--- config.mk ---
export PLATFORM = asap7
export DESIGN_NAME = tm1640_frame_writer
export DESIGN_NICKNAME = d
export VERILOG_FILES = /design/src/rtl/tm1640_frame_writer.sv
export SDC_FILE = /design/constraint.sdc
export NUM_CORES = 1
export LEC_CHECK = 0
export BUFFER_PORTS_ARGS = -buffer_cell BUFx2_ASAP7_75t_R
export CAP_MARGIN = 5
export CORE_MARGIN = 1.5
export CORE_UTILIZATION = 30
export CORNER = TC
export CTS_BUF_LIST = BUFx8_ASAP7_75t_R
export CTS_CLUSTER_SIZE = 12
export DETAILED_ROUTE_END_ITERATION = 7
export HOLD_SLACK_MARGIN = 10.0
export RECOVER_POWER = 100
export SYNTH_ARGS = -nofsm -noshare
export SYNTH_HDL_FRONTEND = slang
export SYNTH_SLANG_ARGS = --single-unit
--- constraint.sdc ---
# times in ps, capacitances in fF
create_clock -name clk -period 390 [get_ports clk]
set_clock_uncertainty 15 [all_clocks]
set_input_delay 19.5 -clock clk [delete_from_list [all_inputs] [get_ports clk]]
set_output_delay 19.5 -clock clk [all_outputs]
set_load 1 [all_outputs]
--- src/rtl/tm1640_frame_writer.sv ---
// TM1640 frame sequencer: one update strobe emits data cmd, address cmd, nine segment bytes, display cmd.
// Optional macro LEADING_ZERO_BLANK_EN blanks leading zero digits 0..7 with BLANK_CODE.
module tm1640_frame_writer #(
   parameter logic [7:0] BLANK_CODE = 8'h00
) (
   input  logic        clk,
   input  logic        rst,
   input  logic        update,
   input  logic [35:0] digits,
   input  logic [8:0]  dp,
   input  logic [2:0]  bright,
   input  logic        disp_on,
   input  logic        tm_busy,
   output logic        tm_latch,
   output logic [7:0]  tm_byte,
   output logic        tm_end,
   output logic        busy,
   output logic        done
);
   localparam int unsigned NUM_DIGITS = 9;
   localparam int unsigned KW         = 4;
   localparam logic [KW-1:0] K_LAST   = KW'(11);

   typedef enum logic [2:0] {IDLE, LOAD, ACK, DRAIN, FIN} state_t;

   state_t        state_q, state_d;
   logic [KW-1:0] k_q, k_d;
   logic          pend_q, pend_d;
   logic [35:0]   snap_digits_q, snap_digits_d;
   logic [8:0]    snap_dp_q, snap_dp_d;
   logic [2:0]    snap_bright_q, snap_bright_d;
   logic          snap_on_q, snap_on_d;
   logic          tm_latch_q, tm_latch_d;
   logic [7:0]    tm_byte_q, tm_byte_d;
   logic          tm_end_q, tm_end_d;
   logic          busy_q, busy_d;
   logic          done_q, done_d;
   logic          take_snap_c;

   logic [NUM_DIGITS-1:0] blank_c;
   logic [7:0]            cur_byte_c;
   logic                  cur_end_c;

   function automatic logic [6:0] seg_map(input logic [3:0] v);
      case (v)
         4'h0:    seg_map = 7'h3F;
         4'h1:    seg_map = 7'h06;
         4'h2:    seg_map = 7'h5B;
         4'h3:    seg_map = 7'h4F;
         4'h4:    seg_map = 7'h66;
         4'h5:    seg_map = 7'h6D;
         4'h6:    seg_map = 7'h7D;
         4'h7:    seg_map = 7'h07;
         4'h8:    seg_map = 7'h7F;
         4'h9:    seg_map = 7'h6F;
         4'hA:    seg_map = 7'h77;
         4'hB:    seg_map = 7'h7C;
         4'hC:    seg_map = 7'h39;
         4'hD:    seg_map = 7'h5E;
         4'hE:    seg_map = 7'h79;
         default: seg_map = 7'h71;
      endcase
   endfunction

   // Digit i is blanked while it and every lower-index digit are zero; digit 8 always shows.
`ifdef LEADING_ZERO_BLANK_EN
   always_comb begin
      logic zero_run;
      zero_run = 1'b1;
      blank_c  = '0;
      for (int unsigned i = 0; i < NUM_DIGITS - 1; i++) begin
         zero_run   = zero_run & (snap_digits_q[4*i +: 4] == 4'h0);
         blank_c[i] = zero_run;
      end
   end
`else
   assign blank_c = '0;
`endif

   // Byte and end flag for the current stream index k.
   always_comb begin
      cur_byte_c = 8'h00;
      cur_end_c  = 1'b0;
      case (k_q)
         KW'(0): begin
            cur_byte_c = 8'h40;
            cur_end_c  = 1'b1;
         end
         KW'(1): cur_byte_c = 8'hC0;
         K_LAST: begin
            cur_byte_c = {4'b1000, snap_on_q, snap_bright_q};
            cur_end_c  = 1'b1;
         end
         default: begin
            for (int unsigned i = 0; i < NUM_DIGITS; i++) begin
               if (k_q == KW'(i + 2)) begin
                  cur_byte_c    = blank_c[i] ? BLANK_CODE : {1'b0, seg_map(snap_digits_q[4*i +: 4])};
                  cur_byte_c[7] = cur_byte_c[7] | snap_dp_q[i];
               end
            end
            cur_end_c = (k_q == KW'(10));
         end
      endcase
   end

   always_comb begin
      state_d       = state_q;
      k_d           = k_q;
      pend_d        = pend_q;
      snap_digits_d = snap_digits_q;
      snap_dp_d     = snap_dp_q;
      snap_bright_d = snap_bright_q;
      snap_on_d     = snap_on_q;
      tm_latch_d    = tm_latch_q;
      tm_byte_d     = tm_byte_q;
      tm_end_d      = tm_end_q;
      busy_d        = busy_q;
      done_d        = 1'b0;
      take_snap_c   = 1'b0;
      if (state_q != IDLE) pend_d = pend_q | update;
      case (state_q)
         IDLE: begin
            if (update) begin
               take_snap_c = 1'b1;
               k_d         = '0;
               busy_d      = 1'b1;
               state_d     = LOAD;
            end
         end
         LOAD: begin
            tm_byte_d  = cur_byte_c;
            tm_end_d   = cur_end_c;
            tm_latch_d = 1'b1;
            state_d    = ACK;
         end
         ACK: begin
            if (tm_busy) begin
               tm_latch_d = 1'b0;
               state_d    = DRAIN;
            end
         end
         DRAIN: begin
            if (!tm_busy) begin
               if (k_q == K_LAST) begin
                  state_d = FIN;
                  done_d  = 1'b1;
                  busy_d  = pend_q | update;
               end else begin
                  k_d     = k_q + KW'(1);
                  state_d = LOAD;
               end
            end
         end
         FIN: begin
            pend_d = 1'b0;
            if (pend_q || update) begin
               take_snap_c = 1'b1;
               k_d         = '0;
               busy_d      = 1'b1;
               state_d     = LOAD;
            end else begin
               busy_d  = 1'b0;
               state_d = IDLE;
            end
         end
         default: state_d = IDLE;
      endcase
      if (take_snap_c) begin
         snap_digits_d = digits;
         snap_dp_d     = dp;
         snap_bright_d = bright;
         snap_on_d     = disp_on;
      end
   end

   always_ff @(posedge clk) begin
      if (!rst) begin
         state_q       <= IDLE;
         k_q           <= '0;
         pend_q        <= 1'b0;
         snap_digits_q <= '0;
         snap_dp_q     <= '0;
         snap_bright_q <= '0;
         snap_on_q     <= 1'b0;
         tm_latch_q    <= 1'b0;
         tm_byte_q     <= 8'h00;
         tm_end_q      <= 1'b0;
         busy_q        <= 1'b0;
         done_q        <= 1'b0;
      end else begin
         state_q       <= state_d;
         k_q           <= k_d;
         pend_q        <= pend_d;
         snap_digits_q <= snap_digits_d;
         snap_dp_q     <= snap_dp_d;
         snap_bright_q <= snap_bright_d;
         snap_on_q     <= snap_on_d;
         tm_latch_q    <= tm_latch_d;
         tm_byte_q     <= tm_byte_d;
         tm_end_q      <= tm_end_d;
         busy_q        <= busy_d;
         done_q        <= done_d;
      end
   end

   assign tm_latch = tm_latch_q;
   assign tm_byte  = tm_byte_q;
   assign tm_end   = tm_end_q;
   assign busy     = busy_q;
   assign done     = done_q;
endmodule

==> results.md, run 1 <==
- Clock-pin slew on the worst setup and hold paths: 17 ps
- Register area share after synthesis: 0.371
- Crit-path max cell delay: 63 ps
- Tightest Hold Check Type: input port to flip-flop
- Share of cells above drive strength 1: 0.434
- Die width: about 22 µm
- Total negative slack: 0 ps
- Number of routed nets with antenna violations: 0
- Average size of a mapped cell: 0.132 µm²
- Wire length on M4: 204 µm
- Global-route wire length before repair: approximately 3700 µm
- Minimum clock period: about 380 ps
- Total Routing Usage GR: 0.0623
- Core area: 341 µm²
- Final Hold Vio Count: 0
- DRT Pass-1 Iters: 4
- CP endpoint kind: flip-flop
- Die H: between 20 and 25 µm
- Top-count cell post-synth: DFFHQNx1
- Synth area leader: DFFHQNx1
- Largest net degree at the start of global routing: 42
- Max-cap viol count: 0
- DRC: 0
- Crit-path cells: OR2x4 -> AO21x2 -> BUFx6f -> AO221x1 -> INVx2 -> BUFx2 -> OR4x1 -> OA211x2
- Cells after Synth: 787
- Fmax: 2660 MHz
- Worst EP arrival: 418 ps
- Leak: 105 nW
- YS warnings: 1
- Site Rows: 68
- Reg2Reg Depth: 8
- Iter 0 DRT Violations: roughly 190
- Slowest CP cell: AO221x1
- PostCTS Resize Cnt: 0
- Longest Clk Path Bufs: 2
- Crit path launch type: flip-flop
- Crit Path Category: flip-flop to flip-flop
- Critical Path RT: approximately 430 ps
- Vias: just under 8000
- Initial core utilization: 0.304
- Clock Latency Late Sink: about 65 ps
- Overall power: 1.28 mW
- Relative slew margins: 0.638
- Run status: completed
- Post-synth cell types: 39
- Layout area overhead: 16.0%
- Peak supply drop: 2.87 mV
- Mapped Area: approximately 100 µm²
- Gp weighted congestion: around 0.57
- Worst Hold Path Cells: 4
- IO buf count: 64
- Clock root buffer: BUFx8
- CP Max Fanout: 36
- NumNets Final: 982
- CTS tree: done
- Ys async rst share: 0
- Post-Synthesis Net Count: 840
- Fin area: approximately 120 µm²
- Slew Limit Fails: 0
- Num CTS Buffers: 17
- Unrepaired setup endpoints after global routing: false
- H-tree Lvls: 4
- Final Setup Violations: 0
- Max Used Layer: M5
- DIE AREA: 466 µm²
- Least-Margin Pin Slew: 116 ps
- Final Cycle Share: 0.964
- Vias in the first global route: 6987
- Post-DR wirelength/cell: 2.23 µm
- Postcts setup bufs: 0
- Total routed wirelength: 2400 µm
- Routed wl M3: 1060 µm
- Post-synth top flop: DFFHQNx1
- Num ports: 65
- Sink Count: around 130
- Placed wire-length estimate: 1810 µm
- Area contributors post-synth: DFFHQNx1 37%, OA211x2 5.1%, NAND2x1 4.7%, AND3x1 4.3%, OA21x2 4.1%
- Gr ovfl total: 0
- Number of diodes: 0
- Share of the synthesized area in the top cell type: 0.371
- DR vias/cell: 7.20
- Post-DP Area: 111 µm²
- Seq cells post-synth: 132
- PD cells: approximately 11000 nW/µm²
- WL M2: 1090 µm
- Synth top cells by count: 132 x DFFHQNx1, 56 x NAND2x1, 51 x AND3x1
-- cell type report --
type	instances	area [µm²]
Clock inverter	15	1.34
Sequential cell	132	38.5
Inverter	75	3.60
Multi-Input combinational cell	525	56.3
Clock buffer	17	2.97
Tap cell	136	3.97
Timing Repair Buffer	178	13.6
Fill cell	1625	221
-- worst max-delay path: cells and delay by family (launching register included) --
kind | cells | cell delay (ps)
compound gates | 3 | 127
buf+inv | 3 | 77
simple gates | 2 | 73
flops | 1 | 54
-- timing repair --
item,4_1_cts,5_1_grt
hold buffers,81,1
setup endpoints to repair,0,0
hold endpoints to repair,71,1
-- path summary, 6_finish.rpt --
kind	start	endpoint	slack, ps
worst min register to register	tm_byte[2]	tm_byte[2]	45
worst min-delay path	tm_busy	state_q[0]	11
worst max-delay path	pend_q	flip-flop	14
worst max register to register	pend_q	flip-flop	14
-- metrics by stage --
step / utilization / setup slack, ps / hold slack [ps] / std cells
2_1_floorplan: - / 52.5 / 23.9 / 787
3_3_place_gp: 0.324 / 30.0 / 40.4 / 964
3_5_place_dp: 0.324 / 29.3 / 40.6 / 964
4_1_cts: 0.354 / 29.4 / 10.0 / 1077
5_1_grt: 0.353 / 8.63 / 10.2 / 1078
6_report: 0.353 / 14.2 / 11.0 / 1078
-- layer usage --
layer,GRT usage,vias up
M1,-,3120
M2,0.160,4204
M3,0.111,396
M4,0.0194,42
M5,0.0145,0
M6,0,0
M7,0,-
-- placed cells by master (no fill, tap or decap), types with 18 or more instances in the layout --
master    Yosys  routed
AO21x1       34      35
AO221x1      19      25
AOI22x1      18      18
NAND2x1      56      56
OA22x2       23      23
DFFHQNx1    132     132
AND2x2       39      39
OA21x2       42      42
AND3x1       51      51
BUFx2        28     156
NOR2x1       40      40
INVx1        48      64
OR3x1        42      42
OA211x2      45      45
-- cells by family after synthesis --
family / synth area share
and+or+nand+nor: 0.235
AOI/OAI and AO/OA: 0.292
DFF: 0.371
buffers and inverters: 0.0841
adders and majority gates: 0.00886
xor gates and xnor gates: 0.00928
-- power by group --
part	switching [mW]	internal, mW
sequential	0.0344	0.521
combinational	0.203	0.182
clock	0.175	0.167
total	0.413	0.870
(Power assumes the default switching activity.)
==> run 2, diff against run 1 <==
==> constraint.sdc (replaced) <==
# times in ps, capacitances in fF
create_clock -name clk -period 370 [get_ports clk]
set_clock_uncertainty 15 [all_clocks]
set_input_delay 18.5 -clock clk [delete_from_list [all_inputs] [get_ports clk]]
set_output_delay 18.5 -clock clk [all_outputs]
set_load 5 [all_outputs]
==> results.md, run 2 (synthesis results as in run 1) <==
- DRT Pass-1 Iters: 3 (was 4)
- Longest Clk Path Bufs: 2 (unchanged)
- Worst EP arrival: 404 ps (was 418 ps)
- Total routed wirelength: 2420 µm (was 2400 µm)
- Layout Cells excl Fill: 1101 (was 1078)
- Slew Limit Fails: 0 (unchanged)
- Peak supply drop: 3.14 mV (was 2.87 mV)
- Post-place setup slack: 20.4 ps (was 29.3 ps)
- Gr ovfl total: 0 (unchanged)
- # fillers: 1624 (was 1625)
- Critical Path RT: 412 ps (was 432 ps)
- Switching power: 0.436 mW (was 0.413 mW)
- GR Util M4: 0.0199 (was 0.0194)
- Switching share of power: 0.317 (was 0.322)
- Reg2Reg Depth: 8 (unchanged)
- Global Route M2 Usage: 0.164 (was 0.160)
- Final Cycle Share: 0.980 (was 0.964)
- Crit-path cells: OR2x6 -> AO21x2 -> BUFx6f -> AO221x2 -> INVx2 -> XNOR2x2 -> OR3x1 -> OA211x2 (was OR2x4 -> AO21x2 -> BUFx6f -> AO221x1 -> INVx2 -> BUFx2 -> OR4x1 -> OA211x2)
- Number of routed nets with antenna violations: 0 (unchanged)
- Global-route wire length before repair: 3770 µm (was 3690 µm)
- Wire length on M4: 204 µm (unchanged)
- Iter 0 DRT Violations: 222 (was 193)
- Die width: 21.6 µm (unchanged)
- Highest-count cells in the layout ignoring fill and taps: 171 x BUFx2, 132 x DFFHQNx1, 57 x INVx1 (was 156 x BUFx2, 132 x DFFHQNx1, 64 x INVx1)
- Core area: 341 µm² (unchanged)
- Vias in the first global route: 7190 (was 6987)
- Sink Count: 132 (unchanged)
- NumNets Final: 1006 (was 982)
- Final Hold Vio Count: 0 (unchanged)
- Largest net degree at the start of global routing: 42 (unchanged)
- Num CTS Buffers: 17 (unchanged)
- Flop pwr share: 0.426 (was 0.433)
- DR vias/cell: 7.16 (was 7.20)
- Crit-path max cell delay: 63 ps (about the same)
- Run status: completed (unchanged)
- Share of cells above drive strength 1: 0.458 (was 0.434)
- Least-Margin Pin Slew: 116 ps (about the same)
- Relative slew margins: 0.638 (about the same)
- Num ports: 65 (unchanged)
- Placed wire-length estimate: 1830 µm (was 1810 µm)
- Total Routing Usage GR: 0.0636 (was 0.0623)
- Site Rows: 68 (unchanged)
- Finished Core Util: 0.359 (was 0.353)
- CP Max Fanout: 35 (was 36)
- Clock power frac: 0.263 (was 0.267)
- Clock Latency Late Sink: 65 ps (about the same)
- Post-DP Area: 112 µm² (was 111 µm²)
- Final WS setup: 7.30 ps (was 14.2 ps)
- CP endpoint kind: flip-flop (unchanged)
- Clock-pin slew on the worst setup and hold paths: 16 ps (was 17 ps)
- Initial core utilization: 0.304 (unchanged)
- Tightest Hold Check Type: input port to flip-flop (unchanged)
- Clock root buffer: BUFx8 (unchanged)
- Fmax: 2760 MHz (was 2660 MHz)
- Die H: 21.6 µm (unchanged)
- Hold_sp: digits[1] (was tm_busy)
- PD cells: 11200 nW/µm² (was 10700 nW/µm²)
- H-tree Lvls: 4 (unchanged)
- Leak: 109 nW (was 105 nW)
- Total negative slack: 0 ps (unchanged)
- Unrepaired setup endpoints after global routing: false (unchanged)
- DRC: 0 (unchanged)
- Register-to-register path setup slack: 7 ps (was 14 ps)
- DIE AREA: 466 µm² (unchanged)
- PostCTS Resize Cnt: 0 (unchanged)
- Gp weighted congestion: 0.575 (was 0.574)
- Slowest CP cell: DFFHQNx1 (was AO221x1)
- Combinational power share: 0.310 (was 0.300)
- Delay-heaviest family, CP: compound AO/OA/AOI/OAI gates (unchanged)
- CTS tree: done (unchanged)
- Number of diodes: 0 (unchanged)
- Postcts setup bufs: 0 (unchanged)
- Fin area: 123 µm² (was 120 µm²)
- Crit path launch type: flip-flop (unchanged)
- Internal power: 0.938 mW (was 0.870 mW)
- Crit Path Category: flip-flop to flip-flop (unchanged)
- Max-cap viol count: 0 (unchanged)
- Busiest grt layer: M2 (unchanged)
- Vias: 7886 (was 7762)
- Layout area overhead: 18.2% (was 16.0%)
- Worst Hold Path Cells: 5 (was 4)
- IO buf count: 64 (unchanged)
- Post-DR wirelength/cell: 2.20 µm (was 2.23 µm)
- GR Util M3: 0.113 (was 0.111)
- Placed Instances: 979 (was 964)
- Routed wl M3: 1060 µm (about the same)
- Worst r2r src: state_q[2] (was pend_q)
- WL M2: 1110 µm (was 1090 µm)
- Crit path buffers/inverters: 2 (was 3)
- Hold endpoint: snap_digits_q[1] (was state_q[0])
- Final Setup Violations: 0 (unchanged)
- Commonest non-fill, non-tap cell in the layout: BUFx2 (unchanged)
- Minimum clock period: 363 ps (was 376 ps)
==> run 2: stage by stage <==
step / power [mW] / hold WS [ps]
after global placement: 1.01 / 39.4
after floorplan: 0.942 / 22.9
after CTS: 1.39 / 10.8
final: 1.37 / 12.9
after detailed placement: 1.01 / 39.5
after global routing: 1.42 / 11.7
==> run 2: worst max path at each step <==
stage                    start   endpoint  depth (start not counted)
floorplan               pend_q  flip-flop                          8
CTS                 state_q[2]  flip-flop                          8
global route        state_q[1]  flip-flop                          9
global placement    state_q[2]  flip-flop                          7
detailed placement  state_q[2]  flip-flop                          7
finish              state_q[2]  flip-flop                          8
==> run 2: final cells by class <==
type,count,area [µm²],area share
Clock buffer,19,3.32,0.0271
Clock inverter,12,0.991,0.00809
Inverter,75,3.78,0.0308
Multi-Input combinational cell,525,56.4,0.460
Sequential cell,132,38.5,0.314
Tap cell,136,3.97,0.0324
Timing Repair Buffer,202,15.6,0.127
==> run 2: layer usage <==
| metal | vias to the layer above | share of wire |
|---|---|---|
| M1 | 3167 | - |
| M2 | 4255 | 0.46 |
| M3 | 423 | 0.44 |
| M4 | 41 | 0.084 |
| M5 | 0 | 0.021 |
| M6 | 0 | 0 |
| M7 | - | 0 |
==> run 2: timing repair <==
action	in CTS	in global routing
hold buffers	91	0
endpoints found under the setup margin	0	2
hold endpoints to repair	79	0
==> run 2: worst min-delay path: stages <==
cell	delay (ps)
BUFx2	15
BUFx2	18
NOR2x1	9
AO221x1	27
INVx2	15
==> run 2: power groups by stage <==
stage                     combinational [mW]  sequential (mW)  clock, mW
after detailed placement               0.412            0.600          0
after CTS                              0.433            0.587      0.366
final                                  0.426            0.586      0.362
after global routing                   0.448            0.589      0.382
after floorplan                        0.355            0.588          0
after global placement                 0.411            0.600          0
==> run 3, diff against run 2 <==
- MAX_ROUTING_LAYER: not set -> M5
==> results.md, run 3 (synthesis results as in run 1) <==
- Run status: completed (unchanged)
- Num CTS Buffers: 17 (unchanged)
- Fmax: 2710 MHz (was 2760 MHz)
- Max-cap viol count: 0 (unchanged)
- Final Cycle Share: 0.996 (was 0.980)
- Iter 0 DRT Violations: 144 (was 222)
- Worst EP arrival: 412 ps (was 404 ps)
- PD cells: 11200 nW/µm² (about the same)
- Longest Clk Path Bufs: 2 (unchanged)
- Least-Margin Pin Slew: 121 ps (was 116 ps)
- Share of cells above drive strength 1: 0.453 (was 0.458)
- Initial core utilization: 0.304 (unchanged)
- Leak: 109 nW (about the same)
- Final Setup Violations: 0 (unchanged)
- Clock root buffer: BUFx8 (unchanged)
- CP endpoint kind: flip-flop (unchanged)
- Relative slew margins: 0.623 (was 0.638)
- Worst Hold Path Cells: 5 (unchanged)
- Gr ovfl total: 0 (unchanged)
- Commonest non-fill, non-tap cell in the layout: BUFx2 (unchanged)
- Critical Path RT: 413 ps (was 412 ps)
- Number of routed nets with antenna violations: 0 (unchanged)
- Crit path launch type: flip-flop (unchanged)
- CTS tree: done (unchanged)
- Largest net degree at the start of global routing: 42 (unchanged)
- NumNets Final: 1005 (was 1006)
- Total Routing Usage GR: 0.0813 (was 0.0636)
- Tightest Hold Check Type: input port to flip-flop (unchanged)
- DIE AREA: 466 µm² (unchanged)
- Peak supply drop: 3.38 mV (was 3.14 mV)
- Unrepaired setup endpoints after global routing: false (unchanged)
- Post-DR wirelength/cell: 2.19 µm (was 2.20 µm)
- Total routed wirelength: 2410 µm (was 2420 µm)
- Sink Count: 132 (unchanged)
- Slowest CP cell: DFFHQNx1 (unchanged)
- H-tree Lvls: 4 (unchanged)
- Clock Latency Late Sink: 65 ps (about the same)
- DR vias/cell: 7.20 (was 7.16)
- Hold_sp: digits[3] (was digits[1])
- Number of diodes: 0 (unchanged)
- Layout Cells excl Fill: 1101 (unchanged)
- Reg2Reg Depth: 8 (unchanged)
- Gp weighted congestion: 0.644 (was 0.575)
- CP Max Fanout: 35 (unchanged)
- Slew Limit Fails: 0 (unchanged)
- DRC: 0 (unchanged)
- Die H: 21.6 µm (unchanged)
- Finished Core Util: 0.359 (about the same)
- Placed wire-length estimate: 1830 µm (about the same)
- Core area: 341 µm² (unchanged)
- Crit-path max cell delay: 63 ps (about the same)
- Global-route wire length before repair: 3700 µm (was 3770 µm)
- Total negative slack: 0 ps (unchanged)
- Die width: 21.6 µm (unchanged)
- Crit-path cells: OR2x6 -> AO21x2 -> BUFx6f -> AO221x2 -> INVx1 -> XNOR2x2 -> OR3x1 -> OA211x2 (was OR2x6 -> AO21x2 -> BUFx6f -> AO221x2 -> INVx2 -> XNOR2x2 -> OR3x1 -> OA211x2)
- IO buf count: 64 (unchanged)
- Num ports: 65 (unchanged)
- Hold endpoint: snap_digits_q[3] (was snap_digits_q[1])
- DRT Pass-1 Iters: 4 (was 3)
- Minimum clock period: 369 ps (was 363 ps)
- Hold WS: 11.8 ps (was 12.9 ps)
- Layout area overhead: 18.1% (was 18.2%)
- Register-to-register path setup slack: 1 ps (was 7 ps)
- Site Rows: 68 (unchanged)
- Clock-pin slew on the worst setup and hold paths: 18 ps (was 16 ps)
- Final Hold Vio Count: 0 (unchanged)
- Worst r2r src: state_q[2] (unchanged)
- Highest-count cells in the layout ignoring fill and taps: 169 x BUFx2, 132 x DFFHQNx1, 61 x INVx1 (was 171 x BUFx2, 132 x DFFHQNx1, 57 x INVx1)
- Vias: 7932 (was 7886)
- Placed Instances: 979 (unchanged)
- Vias in the first global route: 7113 (was 7190)
- Crit Path Category: flip-flop to flip-flop (unchanged)
==> run 3: changes by cell type in the layout (fill, tap and decap cells not counted), sizes merged <==
| cell | change |
|---|---|
| INV | +1 |
| BUF | -1 |
==> run 3: metal layers <==
| metal | global-route usage | wire length (µm) | vias to the layer above | share of wire |
|---|---|---|---|---|
| M7 | - | 0 | - | 0 |
| M6 | - | 0 | 0 | 0 |
| M5 | 0.0117 | 39 | 0 | 0.016 |
| M4 | 0.0172 | 172 | 39 | 0.071 |
| M3 | 0.114 | 1080 | 385 | 0.45 |
| M2 | 0.163 | 1130 | 4342 | 0.47 |
| M1 | - | - | 3166 | - |
==> run 3: per-stage QoR <==
step	worst slack (ps)	power, mW	instance area, µm²
finish	1.34	1.38	122
global route	0.788	1.42	122
CTS	19.2	1.39	123
detailed placement	20.4	1.01	112
global placement	23.7	1.01	112
floorplan	32.5	0.942	104
==> run 3: what timing repair did <==
| action | CTS | global route |
|---|---|---|
| hold endpoints to repair | 78 | 0 |
| hold buffers | 90 | 0 |
| resized for setup | 0 | 0 |
| setup buffers | 0 | 0 |
==> run 3: area by class of cell <==
type,instances,area [µm²]
Fill cell,1595,219
Multi-Input combinational cell,525,56.4
Sequential cell,132,38.5
Timing Repair Buffer,201,15.5
Tap cell,136,3.97
Inverter,75,3.72
Clock buffer,19,3.32
Clock inverter,13,1.04
==> run 3: how the worst max path moves through the flow <==
stage	slack, ps	startpoint	end
after detailed placement	20	state_q[2]	flip-flop
after global placement	24	state_q[2]	flip-flop
after CTS	19	state_q[2]	flip-flop
after floorplan	32	pend_q	flip-flop
final	1	state_q[2]	flip-flop
after global routing	0.8	state_q[2]	flip-flop
==> run 3: report_power, final <==
part | internal, mW | leakage (nW) | total, mW | switching [mW]
sequential | 0.550 | 29.6 | 0.586 | 0.0361
combinational | 0.200 | 73.6 | 0.427 | 0.226
clock | 0.188 | 5.69 | 0.364 | 0.176
==> run 3: worst max-delay path, delay by kind of cell (launching register included) <==
kind / cells / cell delay, ps
buffers and inverters: 2 / 41
DFF: 1 / 63
AOI/OAI and AO/OA: 3 / 117
xor gates and xnor gates: 1 / 36
and+or+nand+nor: 2 / 66
